**src/rtl/weight_gen_pkg.sv**
```systemverilog
// Shared definitions for the weight pattern generator.
//   WIDTH      : default output word width in bits
//   WW         : default weight field width, wide enough to hold 0..WIDTH
//   IDLE/EMIT/DONE : controller state encoding
package weight_gen_pkg;

  localparam int WIDTH = 16;
  localparam int WW    = $clog2(WIDTH + 1);

  localparam logic [1:0] IDLE = 2'd0;
  localparam logic [1:0] EMIT = 2'd1;
  localparam logic [1:0] DONE = 2'd2;

endpackage

```
**src/rtl/next_comb.sv**
```systemverilog
// Combinational Gosper step: returns the next larger integer with the same
// popcount as x.
//   x    : current word (WIDTH bits)
//   next : next word of equal popcount (WIDTH bits); meaningless once x is
//          the MSB-packed word, which the controller never advances past
module next_comb #(
  parameter int WIDTH = weight_gen_pkg::WIDTH
) (
  input  logic [WIDTH-1:0] x,
  output logic [WIDTH-1:0] next
);

  logic [WIDTH-1:0] lowbit_s;
  logic [WIDTH-1:0] ripple_s;

  // Index of the lowest set bit; zero input yields zero.
  function automatic int ctz(input logic [WIDTH-1:0] v);
    int n;
    n = 0;
    for (int i = WIDTH - 1; i >= 0; i--) begin
      if (v[i]) begin
        n = i;
      end else begin
        n = n;
      end
    end
    return n;
  endfunction

  // Isolate the lowest one, ripple it upward, then refill the low ones.
  always_comb begin
    lowbit_s = x & ((~x) + {{(WIDTH-1){1'b0}}, 1'b1});
    ripple_s = x + lowbit_s;
    next     = (((ripple_s ^ x) >> 2) >> ctz(lowbit_s)) | ripple_s;
  end

endmodule

```
**src/rtl/weight_pattern_gen.sv**
```systemverilog
// Enumerates every WIDTH-bit word with exactly k ones in increasing order.
//   clk, rst_n         : clock and synchronous active-low reset
//   req_valid/ready    : request handshake, req_weight carries k
//   abort              : terminates the enumeration in progress
//   out_valid/ready    : output handshake for out_word/out_last
//   out_count          : words transferred in the current or last enumeration
//   err                : one-cycle pulse when k exceeds WIDTH
module weight_pattern_gen #(
  parameter int WIDTH = weight_gen_pkg::WIDTH,
  parameter int WW    = $clog2(WIDTH + 1)
) (
  input  logic             clk,
  input  logic             rst_n,
  input  logic             req_valid,
  output logic             req_ready,
  input  logic [WW-1:0]    req_weight,
  input  logic             abort,
  output logic             out_valid,
  input  logic             out_ready,
  output logic [WIDTH-1:0] out_word,
  output logic             out_last,
  output logic [15:0]      out_count,
  output logic             err
);

  import weight_gen_pkg::*;

  logic [1:0]       state_r, state_s;
  logic [WW-1:0]    k_r, k_s;
  logic [WIDTH-1:0] word_r, word_s;
  logic             last_r, last_s;
  logic [15:0]      count_r, count_s;
  logic             valid_r, valid_s;
  logic             ready_r, ready_s;
  logic             err_r, err_s;
  logic [WIDTH-1:0] next_word_s;
  logic             xfer_s;

  // k ones packed at the LSB end: the first word of an enumeration.
  function automatic logic [WIDTH-1:0] ones_low(input logic [WW-1:0] kk);
    logic [WIDTH-1:0] all_v;
    all_v = '1;
    return ~(all_v << kk);
  endfunction

  // k ones packed at the MSB end: the final word of an enumeration.
  function automatic logic [WIDTH-1:0] ones_high(input logic [WW-1:0] kk);
    logic [WIDTH-1:0] all_v;
    all_v = '1;
    return all_v << (WIDTH - int'(kk));
  endfunction

  next_comb #(.WIDTH(WIDTH)) u_next (
    .x    (word_r),
    .next (next_word_s)
  );

  // Transfer qualifier for the output handshake.
  always_comb begin
    xfer_s = valid_r && out_ready;
  end

  // Next-state and next-output computation; abort outranks any transfer.
  always_comb begin
    state_s = state_r;
    k_s     = k_r;
    word_s  = word_r;
    last_s  = last_r;
    count_s = count_r;
    valid_s = valid_r;
    ready_s = ready_r;
    err_s   = 1'b0;
    case (state_r)
      IDLE: begin
        if (req_valid && ready_r) begin
          if (int'(req_weight) <= WIDTH) begin
            state_s = EMIT;
            k_s     = req_weight;
            word_s  = ones_low(req_weight);
            last_s  = (ones_low(req_weight) == ones_high(req_weight));
            count_s = 16'd0;
            valid_s = 1'b1;
            ready_s = 1'b0;
          end else begin
            err_s = 1'b1;
          end
        end else begin
          state_s = IDLE;
        end
      end
      EMIT: begin
        // A transfer coinciding with abort still counts.
        if (xfer_s) begin
          count_s = count_r + 16'd1;
        end else begin
          count_s = count_r;
        end
        if (abort) begin
          state_s = IDLE;
          valid_s = 1'b0;
          ready_s = 1'b1;
        end else if (xfer_s) begin
          if (last_r) begin
            state_s = DONE;
            valid_s = 1'b0;
          end else begin
            word_s = next_word_s;
            last_s = (next_word_s == ones_high(k_r));
          end
        end else begin
          state_s = EMIT;
        end
      end
      DONE: begin
        state_s = IDLE;
        ready_s = 1'b1;
      end
      default: begin
        state_s = IDLE;
        valid_s = 1'b0;
        ready_s = 1'b1;
      end
    endcase
  end

  // State and output registers with synchronous reset.
  always_ff @(posedge clk) begin
    if (!rst_n) begin
      state_r <= IDLE;
      k_r     <= {WW{1'b0}};
      word_r  <= {WIDTH{1'b0}};
      last_r  <= 1'b0;
      count_r <= 16'd0;
      valid_r <= 1'b0;
      ready_r <= 1'b1;
      err_r   <= 1'b0;
    end else begin
      state_r <= state_s;
      k_r     <= k_s;
      word_r  <= word_s;
      last_r  <= last_s;
      count_r <= count_s;
      valid_r <= valid_s;
      ready_r <= ready_s;
      err_r   <= err_s;
    end
  end

  assign req_ready = ready_r;
  assign out_valid = valid_r;
  assign out_word  = word_r;
  assign out_last  = last_r;
  assign out_count = count_r;
  assign err       = err_r;

endmodule

```
**config.mk**
```make
export PLATFORM = asap7
export DESIGN_NAME = weight_pattern_gen
export DESIGN_NICKNAME = d
export VERILOG_FILES = /design/src/rtl/weight_gen_pkg.sv /design/src/rtl/next_comb.sv /design/src/rtl/weight_pattern_gen.sv
export SDC_FILE = /design/constraint.sdc
export NUM_CORES = 1
export LEC_CHECK = 0
export BUFFER_PORTS_ARGS = -buffer_cell BUFx2_ASAP7_75t_R
export CORE_UTILIZATION = 50
export CORNER = TC
export DETAILED_ROUTE_END_ITERATION = 12
export PLACE_DENSITY = 0.71
export SLEW_MARGIN = 20
export SYNTH_ARGS = -nofsm -noshare
export SYNTH_HDL_FRONTEND = slang
export SYNTH_HIERARCHICAL = 1
export SYNTH_MINIMUM_KEEP_SIZE = 0
export SYNTH_SLANG_ARGS = --single-unit
export TNS_END_PERCENT = 50
```
**constraint.sdc**
```tcl
# times in ps, capacitances in fF
create_clock -name clk -period 790 [get_ports clk]
set_input_delay 0 -clock clk [delete_from_list [all_inputs] [get_ports clk]]
set_output_delay 0 -clock clk [all_outputs]
set_load 3 [all_outputs]
```
==> impl_metrics.csv, run 1 <==
group,metric,value,unit
global_routing,gr-total-overflow,0,
worst_hold_path,hold_class,"in -> reg",
cts,cts_tree,"built",
cts,clkTransAtPathRegs,26,ps
final_layout,fillers,713,
timing,setup_viol,0,
detailed_routing,route.m4.wl,170,microns
detailed_routing,via_count,5479,
global_routing,grt_pass1_vias,4734,
power_and_ir_drop,p_leak,62.8,nW
final_layout,area_delta_synth_final,5.44,%
place,finalWeightedCongestion,0.601,
floorplan,dieWidth,13.4,microns
yosys,yosysTopAreaCell,"DFFHQNx1",
place,dp_slack,175,ps
floorplan,io_pins,46,
timing,period_needed,621,ps
yosys,yosys.cell_types.count,41,
yosys,synthTopCellsByCount,"INVx1, AND3x1, AO21x1",
timing,clock_skew,3.44,ps
yosys,yosys-top-cells-area,"DFFHQNx1, AND3x1, AO21x1, OA21x2, OA211x2",
cts,cts_resized,0,
floorplan,core_area,129,sq um
worst_setup_path,cp.arrival,669,ps
detailed_routing,drc,0,
timing,max_freq,1.61,GHz
worst_setup_path,crit_fanout,18,
floorplan,dieHeight,13.4,microns
worst_setup_path,path_class,"reg -> reg",
place,numPortBuffers,45,
final_layout,layout.nets,614,
floorplan,die-area,180,sq um
worst_setup_path,worst_setup_path_end_kind,"flip-flop",
timing,tightest_slew,180,ps
yosys,syn_area,65.4,sq um
detailed_routing,wl_per_cell,2.21,microns
outcome,status,"complete, no violations",
detailed_routing,m2_length,565,microns
floorplan,placementRows,42,
global_routing,grt_max_degree,30,
floorplan,initial_core_util,0.506,
timing,finalHoldViolCount,0,
cts,cts.htree.levels,2,
worst_setup_path,cp_data_required_time,837,ps
yosys,syn_nets,592,
cts,numCtsBuffers,5,
detailed_routing,dr.pass1.iters,4,
timing,finalWorstSetupSlack,169,ps
power_and_ir_drop,peakVddDrop,0.00125,V
global_routing,grt_pass1_wl,2370,microns
power_and_ir_drop,powerDensity,4370,nW/um^2
timing,rsz0062_at_grt,"no",
yosys,yosysWarnings,33,
timing,drv_slew,0,
cts,clk_latency,59,ps
cts,cts.path.max_buffers,2,
yosys,ys_seq_area_frac,0.192,
cts,clockRootBuffer,"BUFx4",
yosys,yosysTopAreaCellShare,0.192,
detailed_routing,first_iter_violations,162,
timing,min_period_over_period,0.786,
yosys,synth_most_common_cell,"INVx1",
timing,max-slew-margin-rel,0.439,
worst_setup_path,start_kind,"flip-flop",
detailed_routing,vias_per_cell,7.96,
final_layout,n_antenna_cell,0,
timing,setup_tns,0,ps
global_routing,grt_usage,0.102,
yosys,avgSynthCellArea,0.112,sq um
yosys,syn_inst,582,
cts,clkSinkCount,43,
detailed_routing,m3_length,749,microns
yosys,synth_ff_type,"DFFHQNx1",
detailed_routing,ant_nets,0,
yosys,ys_seq_elements,43,
detailed_routing,wl,1520,microns
yosys,ys_async_sr_fraction,0,
final_layout,drive_gt1_frac,0.384,
place,dp_hpwl,1180,microns
job,drv_cap,0,
## stage by stage
step | instances | utilization | total power [mW] | instance area, sq um | hold WS, ps
floorplan | 582 | - | 0.246 | 65.4 | 19.4
global placement | 670 | 0.521 | 0.260 | 67.3 | 46.4
detailed placement | 670 | 0.521 | 0.260 | 67.3 | 47.7
CTS | 688 | 0.533 | 0.299 | 68.9 | 1.57
global route | 688 | 0.533 | 0.311 | 68.9 | 0.952
finish | 688 | 0.533 | 0.301 | 68.9 | 2.15
## path summary, 6_finish.rpt
check / from / end / slack (ps) / cells past startpoint
setup / recovery: out_word[8] / out_last / 169 / 15
hold / removal: req_weight[1] / k_r[1] / 2 / 3
setup reg to reg: out_word[8] / out_last / 169 / 15
hold reg to reg: out_word[15] / out_word[15] / 59 / 1
## critical path, cell delays in order, from the launching register on
cell	delay, ps
DFFHQNx1	53
INVx1	51
OR4x1	66
OR4x1	52
OA22x2	35
NAND3x1	55
NOR3x1	34
OR5x1	48
OA211x2	41
OAI21x1	27
INVx1	16
OAI21x1	13
AO22x1	24
AO32x1	25
AND5x1	41
OA211x2	26
## logic make-up after synthesis
kind of cell | synth area share
XOR/XNOR | 0.0642
buffers and inverters | 0.105
AO/OA/AOI/OAI | 0.308
AND/OR/NAND/NOR | 0.330
flip-flops | 0.192
## sequential cells by signal, indices dropped and copies added (netlist names)
register	flops
out_word	16
err	1
k_r	5
out_last	1
req_ready	1
out_count	16
state_r	2
out_valid	1
## layout make-up
class	count	area (sq um)	share of cell area
tap	84	2.45	0.0355
timing repair buffer	56	4.08	0.0592
inverter	67	3.09	0.0448
sequential	43	12.5	0.182
clock inverter	1	0.102	0.00148
multi-input combinational	431	45.9	0.667
clock buffer	6	0.714	0.0104
## power by group
| part | leakage (nW) | switching, mW | internal [mW] |
|---|---|---|---|
| Sequential | 9.53 | 0.00291 | 0.0692 |
| Clock | 1.03 | 0.0228 | 0.0176 |
| Combinational | 52.2 | 0.101 | 0.0874 |
| Total | 62.8 | 0.127 | 0.174 |
## per-layer routing
| metal | vias to the layer above | track usage | share of wire |
|---|---|---|---|
| M5 | 0 | 0.0239 | 0.023 |
| M4 | 43 | 0.0213 | 0.11 |
| M2 | 2924 | 0.243 | 0.37 |
| M6 | 0 | 0 | 0 |
| M7 | - | 0 | 0 |
| M3 | 411 | 0.203 | 0.49 |
| M1 | 2101 | - | - |
## repair_timing
action | in CTS | in global routing
hold buffers | 11 | 0
hold endpoints to repair | 15 | 0
setup buffers | 0 | 0
## layout by cell type, fill, tap and decap left out, types with 2 or more instances in the layout
master    instances
NOR2x1           14
INVx1            65
AOI211x1          6
AND3x1           47
XNOR2x1           2
OA21x2           36
AO22x1            5
OR5x1             5
NAND2x1          35
AND2x2           37
OR2x2            25
BUFx2            56
OA211x2          30
AO31x2            2
AO221x1          14
AND5x1            3
XOR2x2           12
AO21x1           45
OAI21x1          12
AND4x1            9
AO32x1            5
XNOR2x2          12
NAND3x1           3
BUFx4             5
AO211x2           3
OR4x1            17
NOR3x1            3
OA31x2            3
AOI22x1           2
OR3x1            28
AOI21x1           9
DFFHQNx1         43
NAND2x2           3
(Power assumes the default switching activity.)
==> run 2, diff against run 1 <==
--- a/config.mk
+++ b/config.mk
@@ -9,7 +9,7 @@
 export CORE_UTILIZATION = 50
 export CORNER = TC
 export DETAILED_ROUTE_END_ITERATION = 12
-export PLACE_DENSITY = 0.71
+export PLACE_DENSITY = 0.73
 export SLEW_MARGIN = 20
 export SYNTH_ARGS = -nofsm -noshare
 export SYNTH_HDL_FRONTEND = slang
==> constraint.sdc (replaced) <==
# times in ps, capacitances in fF
create_clock -name clk -period 555 [get_ports clk]
set_input_delay 0 -clock clk [delete_from_list [all_inputs] [get_ports clk]]
set_output_delay 0 -clock clk [all_outputs]
set_load 3 [all_outputs]
==> run 2 against run 1 <==
Sequential power up 43%. Critical path depth up 1. Sequential share of layout area shrank 0.77 points. Design area rose by 4.4%.
==> impl_metrics.csv, run 2 (synthesized netlist as in run 1, its figures left out) <==
group,metric,value,unit
timing,clock_skew,3.60,ps
final_layout,layout.nets,645,
power_and_ir_drop,p_leak,67.7,nW
place,dp_cells,698,
power_and_ir_drop,powerDensity,6200,nW/um^2
detailed_routing,via_count,5738,
timing,setup_viol,0,
final_layout,fillers,714,
timing,max_freq,1.82,GHz
timing,tightest_slew,123,ps
timing,finalHoldViolCount,0,
floorplan,dieWidth,13.4,microns
cts,clkSinkCount,43,
final_layout,area_delta_synth_final,10.1,%
final_layout,layout_common_cells,"INVx1, BUFx2, AND3x1",
worst_setup_path,worst_setup_path_end_kind,"flip-flop",
global_routing,grt_pass1_vias,4993,
detailed_routing,first_iter_violations,147,
floorplan,die-area,180,sq um
cts,clkTransAtPathRegs,27,ps
timing,min_period_over_period,0.989,
global_routing,grt_pass1_wl,2490,microns
place,dp_slack,10.2,ps
worst_hold_path,hold_class,"in -> reg",
timing,finalWorstSetupSlack,6.22,ps
timing,period_needed,549,ps
cts,cts_tree,"built",
global_routing,gr-total-overflow,0,
cts,clockRootBuffer,"BUFx4",
floorplan,io_pins,46,
place,numPortBuffers,45,
detailed_routing,ant_nets,0,
worst_setup_path,crit_fanout,10,
worst_setup_path,path_class,"reg -> reg",
global_routing,grt_max_degree,30,
timing,drv_slew,0,
cts,clk_latency,60,ps
detailed_routing,wl,1600,microns
cts,numCtsBuffers,5,
final_layout,final_cells,720,
worst_setup_path,cp_data_required_time,603,ps
detailed_routing,dr.pass1.iters,4,
place,finalWeightedCongestion,0.637,
job,drv_cap,0,
worst_setup_path,cp.arrival,597,ps
floorplan,initial_core_util,0.506,
final_layout,final_util,0.557,
cts,cts.path.max_buffers,2,
detailed_routing,vias_per_cell,7.97,
cts,cts.htree.levels,2,
worst_setup_path,start_kind,"flip-flop",
place,dp_hpwl,1260,microns
floorplan,core_area,129,sq um
outcome,status,"complete, no violations",
detailed_routing,wl_per_cell,2.22,microns
final_layout,n_antenna_cell,0,
floorplan,dieHeight,13.4,microns
power_and_ir_drop,peakVddDrop,0.00154,V
global_routing,grt_usage,0.107,
detailed_routing,drc,0,
floorplan,placementRows,42,
timing,max-slew-margin-rel,0.617,
final_layout,drive_gt1_frac,0.428,
run 2: stage by stage:
stage | setup TNS (ps) | total power [mW] | hold slack (ps) | instance area (sq um)
after global routing | -0.531 | 0.460 | 1.12 | 72.0
final | 0 | 0.446 | 3.71 | 72.0
after global placement | 0 | 0.385 | 46.4 | 70.0
after floorplan | 0 | 0.352 | 19.4 | 65.6
after CTS | 0 | 0.442 | 1.65 | 71.7
after detailed placement | 0 | 0.387 | 45.4 | 70.0
run 2: worst paths after layout:
kind                               startpoint            to  slack, ps  depth (start not counted)
worst max-delay path              out_word[7]      out_last          6                         16
worst min-delay path            req_weight[3]        k_r[3]          4                          4
worst max register to register    out_word[7]      out_last          6                         16
worst min register to register   out_word[15]  out_word[15]         64                          1
run 2: per-layer routing:
layer / share of wire / wire length (microns) / vias to the layer above / GRT usage
M3: 0.48 / 768 / 481 / 0.213
M1: - / - / 2165 / -
M6: 0 / 0 / 0 / 0
M4: 0.12 / 192 / 49 / 0.0237
M5: 0.026 / 41 / 0 / 0.0230
M2: 0.37 / 595 / 3043 / 0.256
M7: 0 / 0 / - / 0
run 2: repair_timing:
action | 4_1_cts | 5_1_grt
endpoints found under the hold margin | 17 | 0
hold buffers | 13 | 0
resized for setup | 0 | 3
endpoints found under the setup margin | 0 | 1
setup buffers | 0 | 1
run 2: worst max-delay path, stage by stage (launching register included):
cell and delay (ps):
DFFHQNx1 54, INVx1 19, OR4x2 61, OR4x1 46, OA22x2 35, NAND3x1 27, BUFx6f 28, AND3x1 26
OR5x1 24, OA211x2 32, OAI21x1 20, OR3x1 37, OAI21x1 9, AO22x1 24, AO32x1 25, AND5x1 41
OA211x2 26
run 2: where the power goes:
| part | switching (mW) | internal, mW |
|---|---|---|
| clock network | 0.0337 | 0.0217 |
| logic | 0.148 | 0.140 |
| registers | 0.00455 | 0.0984 |
run 2: cell type report:
class | instances | area, sq um | share of cell area
inverters | 67 | 3.19 | 0.0444
repair buffers | 87 | 6.91 | 0.0960
multi-input cells | 431 | 46.1 | 0.640
clock inverters | 2 | 0.190 | 0.00263
clock buffers | 6 | 0.627 | 0.00871
flip-flops and latches | 43 | 12.5 | 0.174
well taps | 84 | 2.45 | 0.0340
